The PDK used here is ASAP7 with modified .lib files: the timing, capacitance and power values were changed, while the .lef, .gds and wire RC files are unchanged. All results below are for the modified .lib, and differ from what the original PDK gives.

## src/rtl/mac_pkg.sv

```systemverilog
// Shared types and sizing for the Q-bit MAC datapath and its sequencing controller.
package mac_pkg;

    typedef enum logic [1:0] {
        ST_IDLE  = 2'd0,
        ST_RUN   = 2'd1,
        ST_DRAIN = 2'd2,
        ST_DONE  = 2'd3
    } mac_state_t;

    localparam int Q_DEF     = 3;
    localparam int LEN_W_DEF = 4;

    // Product width plus headroom for up to 2^LEN_W-1 summed products.
    function automatic int acc_w(input int q, input int len_w);
        return 2 * q + len_w;
    endfunction

    localparam int ACC_W_DEF = acc_w(Q_DEF, LEN_W_DEF);

endpackage

```

## src/rtl/mac_beat_counter.sv

```systemverilog
// Loadable down-counter of operand pairs still to be accepted; 1-cycle update, never wraps.
// o_last flags the final pair so the controller can leave RUN on that handshake.
module mac_beat_counter
    import mac_pkg::*;
#(
    parameter int LEN_W = LEN_W_DEF
) (
    input  logic             i_clk,
    input  logic             i_rst,
    input  logic             i_load,
    input  logic             i_dec,
    input  logic [LEN_W-1:0] i_len,
    output logic [LEN_W-1:0] o_rem,
    output logic             o_last
);

    logic [LEN_W-1:0] r_rem;

    always_ff @(posedge i_clk or negedge i_rst) begin
        if (!i_rst) begin
            r_rem <= '0;
        end else if (i_load) begin
            r_rem <= i_len;
        end else if (i_dec && (r_rem != '0)) begin
            r_rem <= r_rem - 1'b1;
        end
    end

    assign o_rem  = r_rem;
    assign o_last = (r_rem == LEN_W'(1));

endmodule

```

## src/rtl/mac_seq_ctrl.sv

```systemverilog
// Meters len operand pairs into the MAC datapath; result valid len+1 cycles after start (+1 per stall).
// Upstream stalls via in_valid; the result is held in DONE until res_ready; i_rst is async active-low.
module mac_seq_ctrl
    import mac_pkg::*;
#(
    parameter int Q     = Q_DEF,
    parameter int LEN_W = LEN_W_DEF
) (
    input  logic             i_clk,
    input  logic             i_rst,
    input  logic             i_start,
    input  logic [LEN_W-1:0] i_len,
    output logic             o_busy,
    input  logic             i_in_valid,
    output logic             o_in_ready,
    input  logic [Q-1:0]     i_a,
    input  logic [Q-1:0]     i_b,
    output logic [Q-1:0]     o_op_a,
    output logic [Q-1:0]     o_op_b,
    output logic             o_op_load,
    output logic             o_acc_clr,
    output logic             o_acc_en,
    output logic             o_res_valid,
    input  logic             i_res_ready
);

    mac_state_t       r_state;
    mac_state_t       w_state_nxt;
    logic             r_acc_clr;
    logic             r_acc_en;
    logic             w_cmd;
    logic             w_load;
    logic             w_hs;
    logic [LEN_W-1:0] w_rem;
    logic             w_last;

    assign w_cmd  = (r_state == ST_IDLE) && i_start;
    assign w_load = w_cmd && (i_len != '0);
    assign w_hs   = i_in_valid && o_in_ready;

    mac_beat_counter #(
        .LEN_W (LEN_W)
    ) u_beat_counter (
        .i_clk  (i_clk),
        .i_rst  (i_rst),
        .i_load (w_load),
        .i_dec  (w_hs),
        .i_len  (i_len),
        .o_rem  (w_rem),
        .o_last (w_last)
    );

    always_ff @(posedge i_clk or negedge i_rst) begin
        if (!i_rst) begin
            r_state <= ST_IDLE;
        end else begin
            r_state <= w_state_nxt;
        end
    end

    always_comb begin
        w_state_nxt = r_state;
        case (r_state)
            ST_IDLE: begin
                if (i_start) begin
                    w_state_nxt = (i_len != '0) ? ST_RUN : ST_DONE;
                end
            end
            ST_RUN: begin
                if (w_hs && w_last) begin
                    w_state_nxt = ST_DRAIN;
                end
            end
            ST_DRAIN: begin
                w_state_nxt = ST_DONE;
            end
            ST_DONE: begin
                if (o_res_valid && i_res_ready) begin
                    w_state_nxt = ST_IDLE;
                end
            end
            default: begin
                w_state_nxt = ST_IDLE;
            end
        endcase
    end

    // acc_en trails op_load by the operand-register stage; reset drops any in-flight enable.
    always_ff @(posedge i_clk or negedge i_rst) begin
        if (!i_rst) begin
            r_acc_clr <= 1'b0;
            r_acc_en  <= 1'b0;
        end else begin
            r_acc_clr <= w_cmd;
            r_acc_en  <= w_hs;
        end
    end

    // A zero-length command enters DONE while its clear is still pending, so the
    // result is only flagged once the accumulator actually reads zero.
    always_comb begin
        o_busy      = (r_state != ST_IDLE);
        o_in_ready  = (r_state == ST_RUN);
        o_res_valid = (r_state == ST_DONE) && !r_acc_clr;
        o_acc_clr   = r_acc_clr;
        o_acc_en    = r_acc_en;
    end

    assign o_op_load = w_hs;
    assign o_op_a    = i_a;
    assign o_op_b    = i_b;

    a_clr_en_excl: assert property (@(posedge i_clk) disable iff (!i_rst)
        !(r_acc_clr && r_acc_en));

    a_rem_nonzero_in_run: assert property (@(posedge i_clk) disable iff (!i_rst)
        (r_state == ST_RUN) |-> (w_rem != '0));

endmodule

```

## config.mk

```make
export PLATFORM = asap7
export DESIGN_NAME = mac_seq_ctrl
export DESIGN_NICKNAME = d
export VERILOG_FILES = /design/src/rtl/mac_pkg.sv /design/src/rtl/mac_beat_counter.sv /design/src/rtl/mac_seq_ctrl.sv
export SDC_FILE = /design/constraint.sdc
export NUM_CORES = 1
export LEC_CHECK = 0
export BUFFER_PORTS_ARGS = -buffer_cell BUFx2_ASAP7_75t_R
export CORE_MARGIN = 0.75
export CORE_UTILIZATION = 47
export CORNER = TC
export CTS_CLUSTER_DIAMETER = 20
export DETAILED_ROUTE_END_ITERATION = 8
export PLACE_DENSITY = 0.79
export SETUP_SLACK_MARGIN = 50.0
export SLEW_MARGIN = 15
export SYNTH_ARGS = -nofsm -noshare
export SYNTH_HDL_FRONTEND = slang
export SYNTH_SLANG_ARGS = --single-unit
export TC_NLDM_LIB_FILES = /design/modified/asap7sc7p5t_AO_RVT_TT_nldm_211120.lib /design/modified/asap7sc7p5t_INVBUF_RVT_TT_nldm_220122.lib /design/modified/asap7sc7p5t_OA_RVT_TT_nldm_211120.lib /design/modified/asap7sc7p5t_SIMPLE_RVT_TT_nldm_211120.lib /design/modified/asap7sc7p5t_SEQ_RVT_TT_nldm_220123.lib
```

## constraint.sdc

```tcl
# times in ps, capacitances in fF
create_clock -name i_clk -period 310 [get_ports i_clk]
set_input_delay 31 -clock i_clk [delete_from_list [all_inputs] [get_ports i_clk]]
set_output_delay 31 -clock i_clk [all_outputs]
set_load 2 [all_outputs]
```

## asap7_excerpts/config.mk

```make
# Excerpt of asap7/config.mk
# A value set with ?= is a default, which the design's own settings replace.
export DONT_USE_CELLS          = *x1p*_ASAP7* *xp*_ASAP7*
export DONT_USE_CELLS          += SDF* ICG*
export PLACE_DENSITY ?= 0.60
export MIN_ROUTING_LAYER       ?= M2
export MIN_CLK_ROUTING_LAYER   ?= M4
export MAX_ROUTING_LAYER       ?= M7
```

## asap7_excerpts/tech.lef

```lef
# Excerpt of asap7/lef/asap7_tech_1x_201209.lef
LAYER M2
  TYPE ROUTING ;
  DIRECTION HORIZONTAL ;
  WIDTH 0.018 ;
  PITCH 0.045 0.036 ;
END M2
LAYER M3
  TYPE ROUTING ;
  DIRECTION VERTICAL ;
  PITCH 0.036 ;
  WIDTH 0.018 ;
END M3
LAYER M4
  TYPE ROUTING ;
  DIRECTION HORIZONTAL ;
  PITCH 0.048 ;
  WIDTH 0.024 ;
END M4
LAYER M5
  TYPE ROUTING ;
  DIRECTION VERTICAL ;
  PITCH 0.048 ;
  WIDTH 0.024 ;
END M5
LAYER M6
  TYPE ROUTING ;
  DIRECTION HORIZONTAL ;
  PITCH 0.064 ;
  WIDTH 0.032 ;
END M6
LAYER M7
  TYPE ROUTING ;
  DIRECTION VERTICAL ;
  PITCH 0.064 ;
  WIDTH 0.032 ;
  TYPE ROUTING ;
  DIRECTION VERTICAL ;
END M7
# Excerpt of asap7/lef/asap7sc7p5t_28_R_1x_220121a.lef
SITE asap7sc7p5t
  CLASS CORE ;
  SIZE 0.054 BY 0.270 ;
END asap7sc7p5t
```

## asap7_excerpts/setRC.tcl

```tcl
# Excerpt of asap7/setRC.tcl
# Resistance in kohm and capacitance in fF, per um of wire. Final timing uses extracted values instead.
set_layer_rc -layer M2 -resistance 4.62311E-02 -capacitance 1.84542E-01
set_layer_rc -layer M3 -resistance 3.63251E-02 -capacitance 1.53955E-01
set_layer_rc -layer M4 -resistance 2.03083E-02 -capacitance 1.89434E-01
set_layer_rc -layer M5 -resistance 1.93005E-02 -capacitance 1.71593E-01
set_layer_rc -layer M6 -resistance 1.18619E-02 -capacitance 1.76146E-01
set_layer_rc -layer M7 -resistance 1.25311E-02 -capacitance 1.47030E-01
set_wire_rc -signal -resistance 3.23151E-02 -capacitance 1.73323E-01
set_wire_rc -clock -resistance 5.13971E-02 -capacitance 1.44549E-01
```

## asap7_excerpts/modified/cells.lib

```liberty
/* Modified .lib (not the original ASAP7 values) */
/* An excerpt, not the whole library; the values are the modified ones that the flow read. It holds,
   for a selection of cell families, the type with the most instances after synthesis (run 1). Some
   cells of the worst setup path after layout (run 1) are included. Some of that path's arcs have
   their delay table, with only the index points near the path's slews and loads. Further tables are
   examples, with their first few index points only. All files have the units and conditions of the
   first. Other cells, attributes and tables are omitted. */
/* /design/modified/asap7sc7p5t_AO_RVT_TT_nldm_211120.lib (modified) */
library (asap7sc7p5t_AO_RVT_TT_nldm_211120) {
  delay_model : table_lookup;
  capacitive_load_unit (1,ff);
  leakage_power_unit : "1pW";
  time_unit : "1ps";
  voltage_unit : "1V";
  nom_voltage : 0.7;
  lu_table_template (delay_template_7x7_x1) {
    variable_1 : input_net_transition;
    variable_2 : total_output_net_capacitance;
  }
  cell (AO21x1_ASAP7_75t_R) {
    area : 0.08748;
    leakage_power () {
      value : 65.5198;
    }
    pin (Y) {
      direction : output;
      function : "(A1 * A2) + (B)";
      timing () {
        related_pin : "A1";
        timing_sense : positive_unate;
        timing_type : combinational;
        cell_rise (delay_template_7x7_x1) {
          index_1 ("5, 10");
          index_2 ("0.72, 1.44");
          values ( \
            "18.6796, 22.346", \
            "19.9208, 23.5854" \
          );
        }
      }
    }
    pin (A1) {
      direction : input;
      capacitance : 0.467061;
      rise_capacitance : 0.467061;
      fall_capacitance : 0.459882;
    }
    pin (A2) {
      direction : input;
      capacitance : 0.478817;
      rise_capacitance : 0.478817;
      fall_capacitance : 0.478472;
    }
    pin (B) {
      direction : input;
      capacitance : 0.479419;
      rise_capacitance : 0.474188;
      fall_capacitance : 0.479419;
    }
  }
}
/* /design/modified/asap7sc7p5t_INVBUF_RVT_TT_nldm_220122.lib (modified) */
library (asap7sc7p5t_INVBUF_RVT_TT_nldm_211120) {
  lu_table_template (delay_template_7x7_x1) {
    variable_1 : input_net_transition;
    variable_2 : total_output_net_capacitance;
  }
  power_lut_template (power_template_7x7_x1) {
    variable_1 : input_transition_time;
    variable_2 : total_output_net_capacitance;
  }
  cell (BUFx2_ASAP7_75t_R) {
    area : 0.0729;
    leakage_power () {
      value : 103.684;
    }
    pin (Y) {
      direction : output;
      function : "A";
      timing () {
        related_pin : "A";
        timing_sense : positive_unate;
        timing_type : combinational;
        cell_rise (delay_template_7x7_x1) {
          index_1 ("10, 20, 40");
          index_2 ("1.44, 2.88, 5.76");
          values ( \
            "20.6426, 24.2234, 30.9352", \
            "24.2064, 27.8114, 34.3733", \
            "30.1157, 33.8336, 40.464" \
          );
        }
      }
      internal_power () {
        related_pin : "A";
        rise_power (power_template_7x7_x1) {
          index_1 ("5, 10");
          index_2 ("1.44, 2.88, 5.76");
          values ( \
            "0.21029, 0.220346, 0.229427", \
            "0.205879, 0.2151, 0.225384" \
          );
        }
      }
    }
    pin (A) {
      direction : input;
      capacitance : 0.443452;
      rise_capacitance : 0.443452;
      fall_capacitance : 0.443411;
    }
  }
  cell (BUFx3_ASAP7_75t_R) {
    area : 0.08748;
    pin (Y) {
      direction : output;
      function : "A";
      timing () {
        related_pin : "A";
        timing_sense : positive_unate;
        timing_type : combinational;
        cell_fall (delay_template_7x7_x1) {
          index_1 ("10, 20, 40, 80");
          index_2 ("1.44, 2.88, 5.76");
          values ( \
            "19.9829, 22.4174, 26.5127", \
            "24.0045, 26.4177, 30.4904", \
            "30.7692, 33.3078, 37.5155", \
            "40.1142, 42.8453, 47.2985" \
          );
        }
      }
    }
    pin (A) {
      direction : input;
      capacitance : 0.52256;
      rise_capacitance : 0.52256;
      fall_capacitance : 0.52254;
    }
  }
  cell (INVx1_ASAP7_75t_R) {
    area : 0.04374;
    leakage_power () {
      value : 41.4386;
    }
    pin (Y) {
      direction : output;
      function : "!A";
      timing () {
        related_pin : "A";
        timing_sense : negative_unate;
        timing_type : combinational;
        cell_rise (delay_template_7x7_x1) {
          index_1 ("5, 10, 20");
          index_2 ("0.72, 1.44, 2.88");
          values ( \
            "8.9793, 12.7936, 20.2481", \
            "11.3092, 15.1007, 22.5068", \
            "15.0712, 19.8492, 27.514" \
          );
        }
      }
      internal_power () {
        related_pin : "A";
        rise_power (power_template_7x7_x1) {
          index_1 ("5, 10, 20");
          index_2 ("0.72, 1.44");
          values ( \
            "0.0936135, 0.0960629", \
            "0.0895025, 0.0918133", \
            "0.0880611, 0.0895217" \
          );
        }
      }
    }
    pin (A) {
      direction : input;
      capacitance : 0.564134;
      rise_capacitance : 0.564134;
      fall_capacitance : 0.563879;
    }
  }
}
/* /design/modified/asap7sc7p5t_OA_RVT_TT_nldm_211120.lib (modified) */
library (asap7sc7p5t_OA_RVT_TT_nldm_211120) {
  lu_table_template (delay_template_7x7_x1) {
    variable_1 : input_net_transition;
    variable_2 : total_output_net_capacitance;
  }
  cell (OA21x2_ASAP7_75t_R) {
    area : 0.10206;
    leakage_power () {
      value : 85.3546;
    }
    pin (Y) {
      direction : output;
      function : "(A1 * B) + (A2 * B)";
      timing () {
        related_pin : "A1";
        timing_sense : positive_unate;
        timing_type : combinational;
        cell_rise (delay_template_7x7_x1) {
          index_1 ("5, 10");
          index_2 ("1.44, 2.88");
          values ( \
            "22.5073, 26.4426", \
            "24.1302, 28.0628" \
          );
        }
      }
    }
    pin (A1) {
      direction : input;
      capacitance : 0.54359;
      rise_capacitance : 0.536202;
      fall_capacitance : 0.54359;
    }
    pin (A2) {
      direction : input;
      capacitance : 0.573193;
      rise_capacitance : 0.572246;
      fall_capacitance : 0.573193;
    }
    pin (B) {
      direction : input;
      capacitance : 0.561201;
      rise_capacitance : 0.561201;
      fall_capacitance : 0.553809;
    }
  }
}
/* /design/modified/asap7sc7p5t_SIMPLE_RVT_TT_nldm_211120.lib (modified) */
library (asap7sc7p5t_SIMPLE_RVT_TT_nldm_211120) {
  lu_table_template (delay_template_7x7_x1) {
    variable_1 : input_net_transition;
    variable_2 : total_output_net_capacitance;
  }
  cell (AND3x1_ASAP7_75t_R) {
    area : 0.08748;
    leakage_power () {
      value : 43.3268;
    }
    pin (Y) {
      direction : output;
      function : "(A * B * C)";
      timing () {
        related_pin : "A";
        timing_sense : positive_unate;
        timing_type : combinational;
        cell_rise (delay_template_7x7_x1) {
          index_1 ("5, 10, 20");
          index_2 ("0.72, 1.44");
          values ( \
            "19.9319, 23.3739", \
            "21.1111, 24.5961", \
            "23.7192, 27.1041" \
          );
        }
      }
    }
    pin (A) {
      direction : input;
      capacitance : 0.53078;
      rise_capacitance : 0.530192;
      fall_capacitance : 0.53078;
    }
    pin (B) {
      direction : input;
      capacitance : 0.497714;
      rise_capacitance : 0.497714;
      fall_capacitance : 0.486991;
    }
    pin (C) {
      direction : input;
      capacitance : 0.497061;
      rise_capacitance : 0.497061;
      fall_capacitance : 0.485349;
    }
  }
  cell (NAND2x1_ASAP7_75t_R) {
    area : 0.08748;
    leakage_power () {
      value : 54.7413;
    }
    pin (Y) {
      direction : output;
      function : "(!A) + (!B)";
      timing () {
        related_pin : "B";
        timing_sense : negative_unate;
        timing_type : combinational;
        cell_rise (delay_template_7x7_x1) {
          index_1 ("5, 10");
          index_2 ("0.72, 1.44");
          values ( \
            "12.5443, 17.1091", \
            "15.1414, 19.6212" \
          );
        }
      }
    }
    pin (A) {
      direction : input;
      capacitance : 0.930772;
      rise_capacitance : 0.930772;
      fall_capacitance : 0.896733;
    }
    pin (B) {
      direction : input;
      capacitance : 0.930911;
      rise_capacitance : 0.929512;
      fall_capacitance : 0.930911;
    }
  }
  cell (NOR2x1_ASAP7_75t_R) {
    area : 0.08748;
    leakage_power () {
      value : 44.3139;
    }
    pin (Y) {
      direction : output;
      function : "(!A * !B)";
      timing () {
        related_pin : "A";
        timing_sense : negative_unate;
        timing_type : combinational;
        cell_rise (delay_template_7x7_x1) {
          index_1 ("5, 10, 20");
          index_2 ("0.72, 1.44");
          values ( \
            "14.6239, 19.0447", \
            "16.9931, 21.4488", \
            "20.7547, 25.7128" \
          );
        }
      }
    }
    pin (A) {
      direction : input;
      capacitance : 0.901224;
      rise_capacitance : 0.867369;
      fall_capacitance : 0.901224;
    }
    pin (B) {
      direction : input;
      capacitance : 0.915462;
      rise_capacitance : 0.915462;
      fall_capacitance : 0.913239;
    }
  }
  cell (OR4x1_ASAP7_75t_R) {
    area : 0.10206;
    leakage_power () {
      value : 60.4023;
    }
    pin (Y) {
      direction : output;
      function : "(A) + (B) + (C) + (D)";
      timing () {
        related_pin : "A";
        timing_sense : positive_unate;
        timing_type : combinational;
        cell_rise (delay_template_7x7_x1) {
          index_1 ("5, 10");
          index_2 ("0.72, 1.44");
          values ( \
            "11.607, 14.2435", \
            "13.0646, 15.6886" \
          );
        }
      }
    }
    pin (A) {
      direction : input;
      capacitance : 0.625984;
      rise_capacitance : 0.625984;
      fall_capacitance : 0.622123;
    }
    pin (B) {
      direction : input;
      capacitance : 0.579448;
      rise_capacitance : 0.568128;
      fall_capacitance : 0.579448;
    }
    pin (C) {
      direction : input;
      capacitance : 0.575166;
      rise_capacitance : 0.56388;
      fall_capacitance : 0.575166;
    }
    pin (D) {
      direction : input;
      capacitance : 0.595594;
      rise_capacitance : 0.582532;
      fall_capacitance : 0.595594;
    }
  }
  cell (TIEHIx1_ASAP7_75t_R) {
    area : 0.04374;
    leakage_power () {
      value : 0.701466;
    }
    pin (H) {
      direction : output;
      function : "1";
    }
  }
  cell (XOR2x1_ASAP7_75t_R) {
    area : 0.17496;
    leakage_power () {
      value : 190.298;
    }
    pin (Y) {
      direction : output;
      function : "(A * !B) + (!A * B)";
      timing () {
        related_pin : "A";
        timing_sense : positive_unate;
        timing_type : combinational;
        when : "!B";
        cell_rise (delay_template_7x7_x1) {
          index_1 ("5, 10");
          index_2 ("0.72, 1.44, 2.88");
          values ( \
            "24.7529, 29.2929, 37.7482", \
            "27.2151, 31.6662, 40.1489" \
          );
        }
      }
    }
    pin (A) {
      direction : input;
      capacitance : 1.23039;
      rise_capacitance : 1.23039;
      fall_capacitance : 1.21725;
    }
    pin (B) {
      direction : input;
      capacitance : 1.23329;
      rise_capacitance : 1.23329;
      fall_capacitance : 1.19945;
    }
  }
}
/* /design/modified/asap7sc7p5t_SEQ_RVT_TT_nldm_220123.lib (modified) */
library (asap7sc7p5t_SEQ_RVT_TT_nldm_220123) {
  lu_table_template (delay_template_7x7) {
    variable_1 : input_net_transition;
    variable_2 : total_output_net_capacitance;
  }
  power_lut_template (passive_power_template_7x1) {
    variable_1 : input_transition_time;
  }
  cell (DFFASRHQNx1_ASAP7_75t_R) {
    area : 0.37908;
    leakage_power () {
      value : 176.019;
    }
    pin (QN) {
      direction : output;
      function : "IQN";
      timing () {
        related_pin : "CLK";
        timing_sense : non_unate;
        timing_type : rising_edge;
        cell_fall (delay_template_7x7) {
          index_1 ("10, 20");
          index_2 ("0.72, 1.44, 2.88");
          values ( \
            "72.9375, 80.8082, 93.0763", \
            "77.47, 85.3428, 97.6134" \
          );
        }
      }
    }
    pin (CLK) {
      direction : input;
      capacitance : 0.444383;
      rise_capacitance : 0.444383;
      fall_capacitance : 0.442652;
      internal_power () {
        when : "(!D * !RESETN * !SETN * !QN)";
        rise_power (passive_power_template_7x1) {
          index_1 ("5, 10");
          values ( \
            "0.18157, 0.179593" \
          );
        }
      }
    }
    pin (D) {
      direction : input;
      capacitance : 0.539212;
      rise_capacitance : 0.539212;
      fall_capacitance : 0.536405;
    }
    pin (RESETN) {
      direction : input;
      capacitance : 0.710198;
      rise_capacitance : 0.710198;
      fall_capacitance : 0.707831;
    }
    pin (SETN) {
      direction : input;
      capacitance : 1.03627;
      rise_capacitance : 1.03415;
      fall_capacitance : 1.03627;
    }
    ff (IQN,IQNN) {
      clear : "!SETN";
      clocked_on : "CLK";
      next_state : "!D";
      preset : "!RESETN";
    }
  }
}
```

Results with the modified .lib:
* Word-level counts from Yosys, hierarchy flattened
Index checks and enable logic that the tools add are counted.
Word-level totals: register bits 8, word-level logic and storage cells 33, output and inout bits 12, input bits 15
Operators by class: multiplexer cells 7, reduce and logical (&&, ||, !) cells 14, add/sub/neg operators 1, equality and inequality tests 7
Operator list (number):
- $mux 2 | 4
- $mux 4 | 2
- $pmux 2 s4 | 1
- $reduce_bool 4->1 | 2
- $logic_and 1x1->1 | 7
- $eq 2x2->1 const B | 2
- $eq 4x1->1 const B | 1
- $ne 2x2->1 const B | 2
- $reduce_bool 2->1 | 2
- $sub 4x1->4 const B | 1
- $reduce_and 3->1 | 1
- $eq 2x1->1 const B | 1
- $logic_not 2->1 | 1
- $ne 2x1->1 const B | 1
- $logic_not 1->1 | 1

* Logic depth before layout (Yosys ltp)
Gate-level depths: netlist (run 1).
word-level depth 5, mapped depth 6, gate-level depth less buffers 4

* Hierarchy
From an unflattened synthesis (run 1), not the netlist that was laid out.
Second synthesis, totals: cells, all modules 61, area total of the unflattened synthesis 8.296 µm²
Modules (own cells, without submodules):
- mac_seq_ctrl | sequential area each 1.516 µm², area an instance 4.345 µm², cells each 34, times used 1
- mac_beat_counter | sequential area each 1.516 µm², area an instance 3.951 µm², cells each 27, times used 1

* Worst setup path after synthesis (run 1)
OpenSTA, ideal clock, no wires.
path type register -> register, start register r_state[1], end register u_beat_counter.r_rem[1], in the netlist u_beat_counter.o_rem[1], cell stages (with the launch flop) 7, required time 284.5 ps, buffers on the path 2, slack 68.8 ps, arrival 215.6 ps, cells stage by stage DFFASRHQNx1 > BUFx6f > AND3x1 > BUFx3 > NAND2x2 > AO22x1 > OA21x2
On the way: cells in the longest elaborated chain, start to end 4, elaborated cells between the ends (all ways) 8, those cells by class eq/ne (1); mux (1); reduce/logical (6)
Ends and longest elaborated chain:
- from (decl) | line mac_seq_ctrl.sv:27 | mac_state_t r_state;
- from (signal assigned) | line mac_seq_ctrl.sv:57 | r_state <= w_state_nxt;
- $logic_not 2->1 (*) | line mac_seq_ctrl.sv:37 | assign w_cmd = (r_state == ST_IDLE) && i_start;
- $logic_and 1x1->1 (*) | line mac_seq_ctrl.sv:37
- named net w_cmd | line mac_seq_ctrl.sv:31 | logic w_cmd;
- $logic_and 1x1->1 (*) | line mac_seq_ctrl.sv:38 | assign w_load = w_cmd && (i_len != '0);
- $mux 4 or $reduce_bool 2->1 (tied branches)
- to (signal assigned) | line mac_beat_counter.sv:23 | r_rem <= i_len;
- to (signal assigned) | line mac_beat_counter.sv:25 | r_rem <= r_rem - 1'b1;
- to (decl) | line mac_beat_counter.sv:17 | logic [LEN_W-1:0] r_rem;
Mark *: on every way through the listed nets, which the timed path passes. The rest lies on a longest branch. A chain may end at the register's enable or synchronous reset.

* Worst setup path after layout (run 1)
start register r_state[1], end output o_busy
On the way: cells in the longest elaborated chain, start to end 1
Ends and longest elaborated chain:
- $reduce_bool 2->1 | line mac_seq_ctrl.sv:102 | o_busy = (r_state != ST_IDLE);
- to (decl) | line mac_seq_ctrl.sv:13 | output logic o_busy,
No other way between the ends.

* Use of the excerpt's cells after synthesis (run 1)
Instances and area:
- DFFASRHQNx1 | number 8, area of all instances 3.033 µm²
- INVx1 | number 8, area of all instances 0.350 µm²
- BUFx2 | number 6, area of all instances 0.437 µm²
- AND3x1 | number 4, area of all instances 0.350 µm²
- AO21x1 | number 4, area of all instances 0.350 µm²
- OA21x2 | number 3, area of all instances 0.306 µm²
- OR4x1 | number 3, area of all instances 0.306 µm²
- NAND2x1 | number 3, area of all instances 0.262 µm²
- NOR2x1 | number 2, area of all instances 0.175 µm²
- XOR2x1 | number 1, area of all instances 0.175 µm²
- BUFx3 | number 1, area of all instances 0.087 µm²
- TIEHIx1 | number 1, area of all instances 0.044 µm²
- other types (12) | number 16, area of all instances 1.983 µm²
- total | number 60, area of all instances 7.859 µm²

* Worst setup path after layout (run 1), arc by arc
Extracted parasitics: loads include the wires, and delays are computed at the effective capacitance, not at the whole load.
Launch: path type register -> output, clock arrival at the launching flip-flop 39.5 ps
Arc by arc:
- DFFASRHQNx1 | timing arc CLK->QN, edges rise->fall, input wire delay 0.0 ps, slew at the input 16.0 ps, fanout 2, output load 2.34 fF, arc delay 91.2 ps
- BUFx3 | timing arc A->Y, edges fall->fall, input wire delay 0.1 ps, slew at the input 47.0 ps, fanout 5, output load 3.81 fF, arc delay 36.2 ps
- BUFx3 | timing arc A->Y, edges fall->fall, input wire delay 0.4 ps, slew at the input 16.2 ps, fanout 1, output load 1.01 fF, arc delay 21.7 ps
- NAND2x1 | timing arc B->Y, edges fall->rise, input wire delay 0.0 ps, slew at the input 7.8 ps, fanout 1, output load 0.52 fF, arc delay 12.7 ps
- BUFx2 | timing arc A->Y, edges rise->rise, input wire delay 0.1 ps, slew at the input 17.7 ps, fanout 1, output load 2.10 fF, arc delay 25.0 ps
End of the path: arrival 226.9 ps, required time 279.0 ps, slack 52.1 ps

Results with the modified .lib:
==> results of run 1 <==
-- cells by family after synthesis --
kind of cell / count (synthesis) / synth area share
DFF: 8 / 0.3859
and+or+nand+nor: 20 / 0.2542
AOI/OAI and AO/OA: 12 / 0.1633
xor gates and xnor gates: 2 / 0.04267
other: 1 / 0.005566
buffers and inverters: 17 / 0.1484
-- final cells by class --
cell class,instances,area share
tie,8,0.03283
tap,28,0.07661
inverter,8,0.03557
sequential,8,0.2845
multi-input combinational,34,0.3406
timing repair buffer,28,0.2093
clock buffer,3,0.02052
-- metrics by stage --
stage	cells	setup slack (ps)	hold slack (ps)
final	117	52.05	10.79
after global routing	117	45.52	9.946
after CTS	113	44.11	10.50
after detailed placement	102	38.90	24.45
after global placement	102	42.69	24.28
after floorplan	67	68.85	2.430
-- flip-flops by register name, indices dropped and copies added (netlist names) --
register              count
r_state                   2
u_beat_counter.o_rem      4
o_acc_clr                 1
o_acc_en                  1
-- worst paths after layout --
check / from / to / slack [ps] / cells past startpoint
worst max-delay path: r_state[1]$_DFFE_PN0P_ / o_busy / 52 / 4
max in group asynchronous: i_rst / r_state[0]$_DFFE_PN0P_ / 282 / 3
worst min register to register: r_state[0]$_DFFE_PN0P_ / o_acc_en$_DFF_PN0_ / 104 / 2
worst min-delay path: i_len[3] / u_beat_counter.o_rem[3]$_DFFE_PN0P_ / 11 / 2
worst max register to register: r_state[0]$_DFFE_PN0P_ / u_beat_counter.o_rem[0]$_DFFE_PN0P_ / 53 / 5
min in group asynchronous: i_rst / u_beat_counter.o_rem[0]$_DFFE_PN0P_ / 11 / 3
-- worst max-delay path: cells and delay by family, from the launching register on --
kind / cells / cell delay [ps]
flops: 1 / 91
simple gates: 1 / 13
buf+inv: 3 / 83
-- cell usage after synthesis --
master	instances	area (µm²)
NAND2x2	2	0.2916
AO22x1	1	0.1312
DFFASRHQNx1	8	3.033
OR4x1	3	0.3062
NOR2x1	2	0.1750
AND4x2	1	0.1166
OR3x1	1	0.08748
OR4x2	1	0.1166
AND2x2	2	0.1750
BUFx6f	2	0.2916
AO21x1	4	0.3499
AOI21x1	2	0.2333
OA21x2	3	0.3062
NAND2x1	3	0.2624
TIEHIx1	1	0.04374
AO22x2	1	0.1458
INVx1	8	0.3499
OR5x1	1	0.1166
OA211x2	1	0.1166
XNOR2x2	1	0.1604
BUFx3	1	0.08748
BUFx2	6	0.4374
AND3x1	4	0.3499
XOR2x1	1	0.1750
-- power groups by stage --
stage | sequential [mW] | combinational (mW) | clock (mW)
2_1_floorplan | 0.0438 | 0.0882 | 0
3_3_place_gp | 0.0465 | 0.0984 | 0
3_5_place_dp | 0.0468 | 0.0994 | 0
4_1_cts | 0.0462 | 0.115 | 0.0216
5_1_grt | 0.0469 | 0.136 | 0.0228
6_report | 0.0456 | 0.129 | 0.0215
-- placed cells by master (no fill, tap or decap), types with 2 or more instances in the layout --
master	instances
OR4x1	3
AOI21x1	2
TIEHIx1	8
NOR2x1	2
BUFx2	18
AND2x2	2
NAND2x2	2
OA21x2	3
BUFx3	13
INVx2	2
NAND2x1	3
DFFASRHQNx1	8
INVx1	6
AO21x1	4
AND3x1	3
-- layer usage --
| metal | vias up | global-route usage | part of all wire |
|---|---|---|---|
| M2 | 306 | 0.1468 | 0.34 |
| M1 | 244 | - | - |
| M5 | 2 | 0.03715 | 0.062 |
| M7 | - | 0 | 0 |
| M6 | 0 | 0.002320 | 0 |
| M3 | 49 | 0.1140 | 0.42 |
| M4 | 21 | 0.02522 | 0.17 |
-- what timing repair did --
action,CTS,global route
cloned,0,0
setup endpoints to repair,5,6
endpoints found under the hold margin,8,0
gates resized for setup,0,4
setup buffers,6,4
hold buffers,2,0
pin swaps,2,4
==> summary.md, run 1 <==
| Metric | Value |
|---|---|
| Status | finished clean |
| HP Class | in -> reg |
| Clk root buf | BUFx2 |
| Wire per inst | ~1.2 µm |
| Master of the slowest instance on the critical path | DFFASRHQNx1 |
| Total global-route track usage | 0.06558 |
| CTS Buf Count | 3 |
| Fin. max-slew vios | 0 |
| Multi-input logic area | 3.630 µm² |
| Seq/Total Area, Yosys | 0.3859 |
| ANT cells | 0 |
| FF+latch count, synth | 8 |
| Sequential cell area | 3.033 µm² |
| Buffers on Ports | 14 |
| IO Pins | 27 |
| Post-route DRC | 0 |
| Total power | ~200 µW |
| Psw | between 70 and 80 µW |
| Max clock buf depth | 2 |
| Final setup fails | 0 |
| Worst VDD drop | 0.003762 V |
| Die X | 5.589 µm |
| Post-Syn Area | 7.859 µm² |
| M3 routed WL | 61 µm |
| Via count | ~620 |
| Placed instance area | 9.360 µm² |
| M2 Wirelength | 50 µm |
| Die area | 31.24 µm² |
| Startpoint types | register |
| First-pass GRT wire length | 237 µm |
| Routability congestion estimate | between 0.4 and 0.5 |
| CP Cell Sequence | BUFx3, BUFx3, NAND2x1, BUFx2 |
| Static leakage | 4.920 nW |
| Design area | 10.66 µm² |
| Vert. Die Dim | 5.589 µm |
| Worst path most repeated cell | BUFx3 |
| Post-Syn Instances | 60 |
| CORE AREA | 15.31 µm² |
| Drt total wl | ~150 µm |
| Routed Antenna Nets | 0 |
| Skew final | 1.862 ps |
| Max-Cap Viols | 0 |
| Power per cell area | ~18000 nW/µm² |
| H-Tree Depth | 1 |
| Fin crit share | 0.8321 |
| Final Hold Violating Endpoints | 0 |
| YS warnings | 1 |
| Number of DRC markers in iteration 0 | 0 |
| Avg Cell Area, Syn | 0.1310 µm² |
| GR Overflow Total | 0 |
| Initial Util | 0.5134 |
| Fmax | ~3.9 GHz |
| CP Data Arrival Time | between 200 and 250 ps |
| Dpl hpwl | 114.6 µm |
| Req. time, crit path | roughly 280 ps |
| RSZ-0062 raised after global routing | yes |
| Worst Tran Pin Value | 57.34 ps |
| Max FO, Critical Path | 5 |
| Fillers | 78 |
| Logic pwr share | 0.659 |
| Vias/cell | between 5 and 6 |
| Sequential share of power | 0.232 |
| NumNets Final | 106 |
| Area delta synth->final | 35.62% |
| Share of layout cells above drive strength 1 | 0.5169 |
| Switching Fraction | 0.3879 |
| Clock Pin Slew Worst Setup and Hold Paths | ~16 ps |
| CTS tree | done |
| Clock period minus worst slack | approximately 260 ps |
| Worst Setup Path Type | reg -> out |
| Clock share of power | 0.109 |
| Number of global-route vias before repair | 584 |
| Row Count | 14 |
| # clock sinks | 8 |
| Largest net degree at the start of global routing | 9 |
| Wire length on M4 | 24 µm |
| Synth cell types | 24 |
| Pint | 120.2 µW |
| Post-Route Utilization | 0.6962 |
| Slew margin rel. | 0.8208 |
| Total negative slack | 0 ps |
| Clock Latency Late Sink | 40 ps |
| Crit-path max cell delay | ~91 ps |
| First-pass DRT Iterations | 1 |
| CP Capture Type | primary output |
(Power assumes the default switching activity.)
==> run 2: changes to the inputs <==
==> constraint.sdc (replaced) <==
# times in ps, capacitances in fF
create_clock -name i_clk -period 269 [get_ports i_clk]
set_input_delay 26.9 -clock i_clk [delete_from_list [all_inputs] [get_ports i_clk]]
set_output_delay 26.9 -clock i_clk [all_outputs]
set_load 2 [all_outputs]
Results with the modified .lib:
==> run 2 against run 1 <==
  * Via count up 14%
  * Critical path depth up 1
  * Cell count up 7.7%
  * Clock power up 20%
  * Combinational power up 60%
  * Global-route usage up 2.4 points
  * Critical endpoint is now u_beat_counter.o_rem[2]$_DFFE_PN0P_
  * Largest power group unchanged
==> summary.md, run 2 (synthesized netlist as in run 1, its figures left out) <==
| Metric | Value |
|---|---|
| Clock Latency Late Sink | 41 ps (was 40 ps) |
| Clock period minus worst slack | 258.1 ps |
| CP Data Arrival Time | 295 ps (was 227 ps) |
| Power per cell area | 23430 nW/µm² (was 18420 nW/µm²) |
| Routability congestion estimate | 0.4934 (was 0.4909) |
| Logic pwr share | 0.726 (was 0.659) |
| ANT cells | 0 (unchanged) |
| Max-Cap Viols | 0 (unchanged) |
| Skew final | 2.455 ps (was 1.862 ps) |
| IO Pins | 27 (unchanged) |
| HP Class | in -> async (was in -> reg) |
| Wire per inst | 1.516 µm (was 1.239 µm) |
| Reg2reg start | r_state[1]$_DFFE_PN0P_ (was r_state[0]$_DFFE_PN0P_) |
| Req. time, crit path | 306 ps (was 279 ps) |
| Vert. Die Dim | 5.589 µm (unchanged) |
| Max clock buf depth | 2 (unchanged) |
| Row Count | 14 (unchanged) |
| Placed instance area | 9.798 µm² (was 9.360 µm²) |
| Final non-filler cell total | 126 (was 117) |
| Total global-route track usage | 0.08922 (was 0.06558) |
| Largest net degree at the start of global routing | 9 (unchanged) |
| Crit-path max cell delay | 91 ps (about the same) |
| Psw | 104.4 µW (was 76.16 µW) |
| Switching Fraction | 0.3688 (was 0.3879) |
| Worst VDD drop | 0.006014 V (was 0.003762 V) |
| Worst Setup Path Type | reg -> reg (was reg -> out) |
| Status | finished clean (unchanged) |
| Number of DRC markers in iteration 0 | 5 (was 0) |
| Clock Pin Slew Worst Setup and Hold Paths | 18 ps (was 16 ps) |
| Cell family with most CP delay | flip-flops (unchanged) |
| Placed Cells | 107 (was 102) |
| Drt total wl | 191 µm (was 145 µm) |
| Routed Antenna Nets | 0 (unchanged) |
| Largest register FFs | 4 (unchanged) |
| Worst slack, placed | 4.890 ps (was 38.90 ps) |
| Design area | 12.09 µm² (was 10.66 µm²) |
| Fmax | 3.875 GHz |
| Dpl hpwl | 131.1 µm (was 114.6 µm) |
| Final setup fails | 0 (unchanged) |
| CP Cell Sequence | NAND2x2, BUFx6f, OR5x1, XOR2x1, AO22x2 (was BUFx3, BUFx3, NAND2x1, BUFx2) |
| Area delta synth->final | 53.80% (was 35.62%) |
| Worst Tran Pin Value | 57.69 ps (was 57.34 ps) |
| Via count | 707 (was 622) |
| CTS tree | done (unchanged) |
| Clock share of power | 0.091 (was 0.109) |
| CP Capture Type | register (was primary output) |
| Sequential share of power | 0.182 (was 0.232) |
| CP bufs+invs | 1 (was 3) |
| Final Hold Violating Endpoints | 0 (unchanged) |
| Final worst setup slack | 10.91 ps (was 52.05 ps) |
| Most frequent cells in the layout | 19 x BUFx3, 15 x BUFx2, 8 x DFFASRHQNx1, 8 x TIEHIx1 (was 18 x BUFx2, 13 x BUFx3, 8 x DFFASRHQNx1, 8 x TIEHIx1, 6 x INVx1) |
| # clock sinks | 8 (unchanged) |
| First-pass GRT wire length | 311 µm (was 237 µm) |
| Pint | 178.7 µW (was 120.2 µW) |
| Startpoint types | register (unchanged) |
| Share of layout cells above drive strength 1 | 0.5714 (was 0.5169) |
| Commonest non-fill, non-tap cell in the layout | BUFx3 (was BUFx2) |
| Die X | 5.589 µm (unchanged) |
| Static leakage | 6.631 nW (was 4.920 nW) |
| Die area | 31.24 µm² (unchanged) |
| CTS Buf Count | 3 (unchanged) |
| Slew margin rel. | 0.8197 (was 0.8208) |
| Clk root buf | BUFx2 (unchanged) |
| Fin crit share | 0.9594 |
| Post-route DRC | 0 (unchanged) |
| Total power | 283.2 µW (was 196.4 µW) |
| H-Tree Depth | 1 (unchanged) |
| RSZ-0062 raised after global routing | yes (unchanged) |
| Number of global-route vias before repair | 634 (was 584) |
| CORE AREA | 15.31 µm² (unchanged) |
| Max FO, Critical Path | 4 (was 5) |
| NumNets Final | 115 (was 106) |
| Total negative slack | 0 ps (unchanged) |
| First-pass DRT Iterations | 2 (was 1) |
| Master of the slowest instance on the critical path | DFFASRHQNx1 (unchanged) |
| Initial Util | 0.5134 (unchanged) |
| Vias/cell | 5.611 (was 5.316) |
| Buffers on Ports | 14 (unchanged) |
| Worst Setup SP | r_state[1]$_DFFE_PN0P_ (unchanged) |
| GR Overflow Total | 0 (unchanged) |
| Fin. max-slew vios | 0 (unchanged) |
[run 2: changes by cell type in the layout (fill, tap and decap cells not counted), sizes merged]
cell / delta
BUF: +9
[run 2: power groups by stage]
stage	logic (mW)	registers, mW	clock network [mW]
final	0.206	0.0516	0.0259
after global routing	0.213	0.0529	0.0273
after CTS	0.183	0.0516	0.0251
after detailed placement	0.133	0.0528	0
after global placement	0.131	0.0525	0
after floorplan	0.103	0.0505	0
[run 2: worst paths after layout]
check,end,slack (ps),cells past startpoint
worst max-delay path,u_beat_counter.o_rem[2]$_DFFE_PN0P_,11,5
worst min-delay path,r_state[0]$_DFFE_PN0P_,3,3
worst max register to register,u_beat_counter.o_rem[2]$_DFFE_PN0P_,11,5
worst min register to register,u_beat_counter.o_rem[3]$_DFFE_PN0P_,107,3
max in group asynchronous,u_beat_counter.o_rem[1]$_DFFE_PN0P_,248,3
min in group i_clk,u_beat_counter.o_rem[3]$_DFFE_PN0P_,6,2
[run 2: stage by stage]
stage | hold WS, ps | util
global route | 2.629 | 0.7895
finish | 3.274 | 0.7895
global placement | 20.04 | 0.6400
detailed placement | 20.07 | 0.6400
CTS | 6.152 | 0.7486
floorplan | -1.670 | -
[run 2: timing repair]
item	in CTS	in global routing
setup endpoints to repair	9	11
pin swaps	9	8
resized for setup	10	9
hold buffers	2	0
setup buffers	10	4
endpoints found under the hold margin	8	0
[run 2: layer usage]
metal | up-vias | wire length (µm) | track usage
M7 | - | 0 | 0
M6 | 0 | 0 | 0.002320
M5 | 2 | 11 | 0.04799
M4 | 21 | 30 | 0.03264
M3 | 71 | 100 | 0.1896
M2 | 352 | 49 | 0.1640
M1 | 261 | - | -
[run 2: final cells by class]
| type | instances | area (µm²) |
|---|---|---|
| Clock buffer | 3 | 0.2187 |
| Multi-Input combinational cell | 34 | 3.849 |
| Sequential cell | 8 | 3.033 |
| Tie cell | 8 | 0.3499 |
| Tap cell | 28 | 0.8165 |
| Timing Repair Buffer | 37 | 3.412 |
| Fill cell | 74 | 3.222 |
| Inverter | 8 | 0.4082 |
[run 2: tightest hold or removal path: stages]
cell	delay, ps
BUFx2	14
BUFx2	17
BUFx2	30
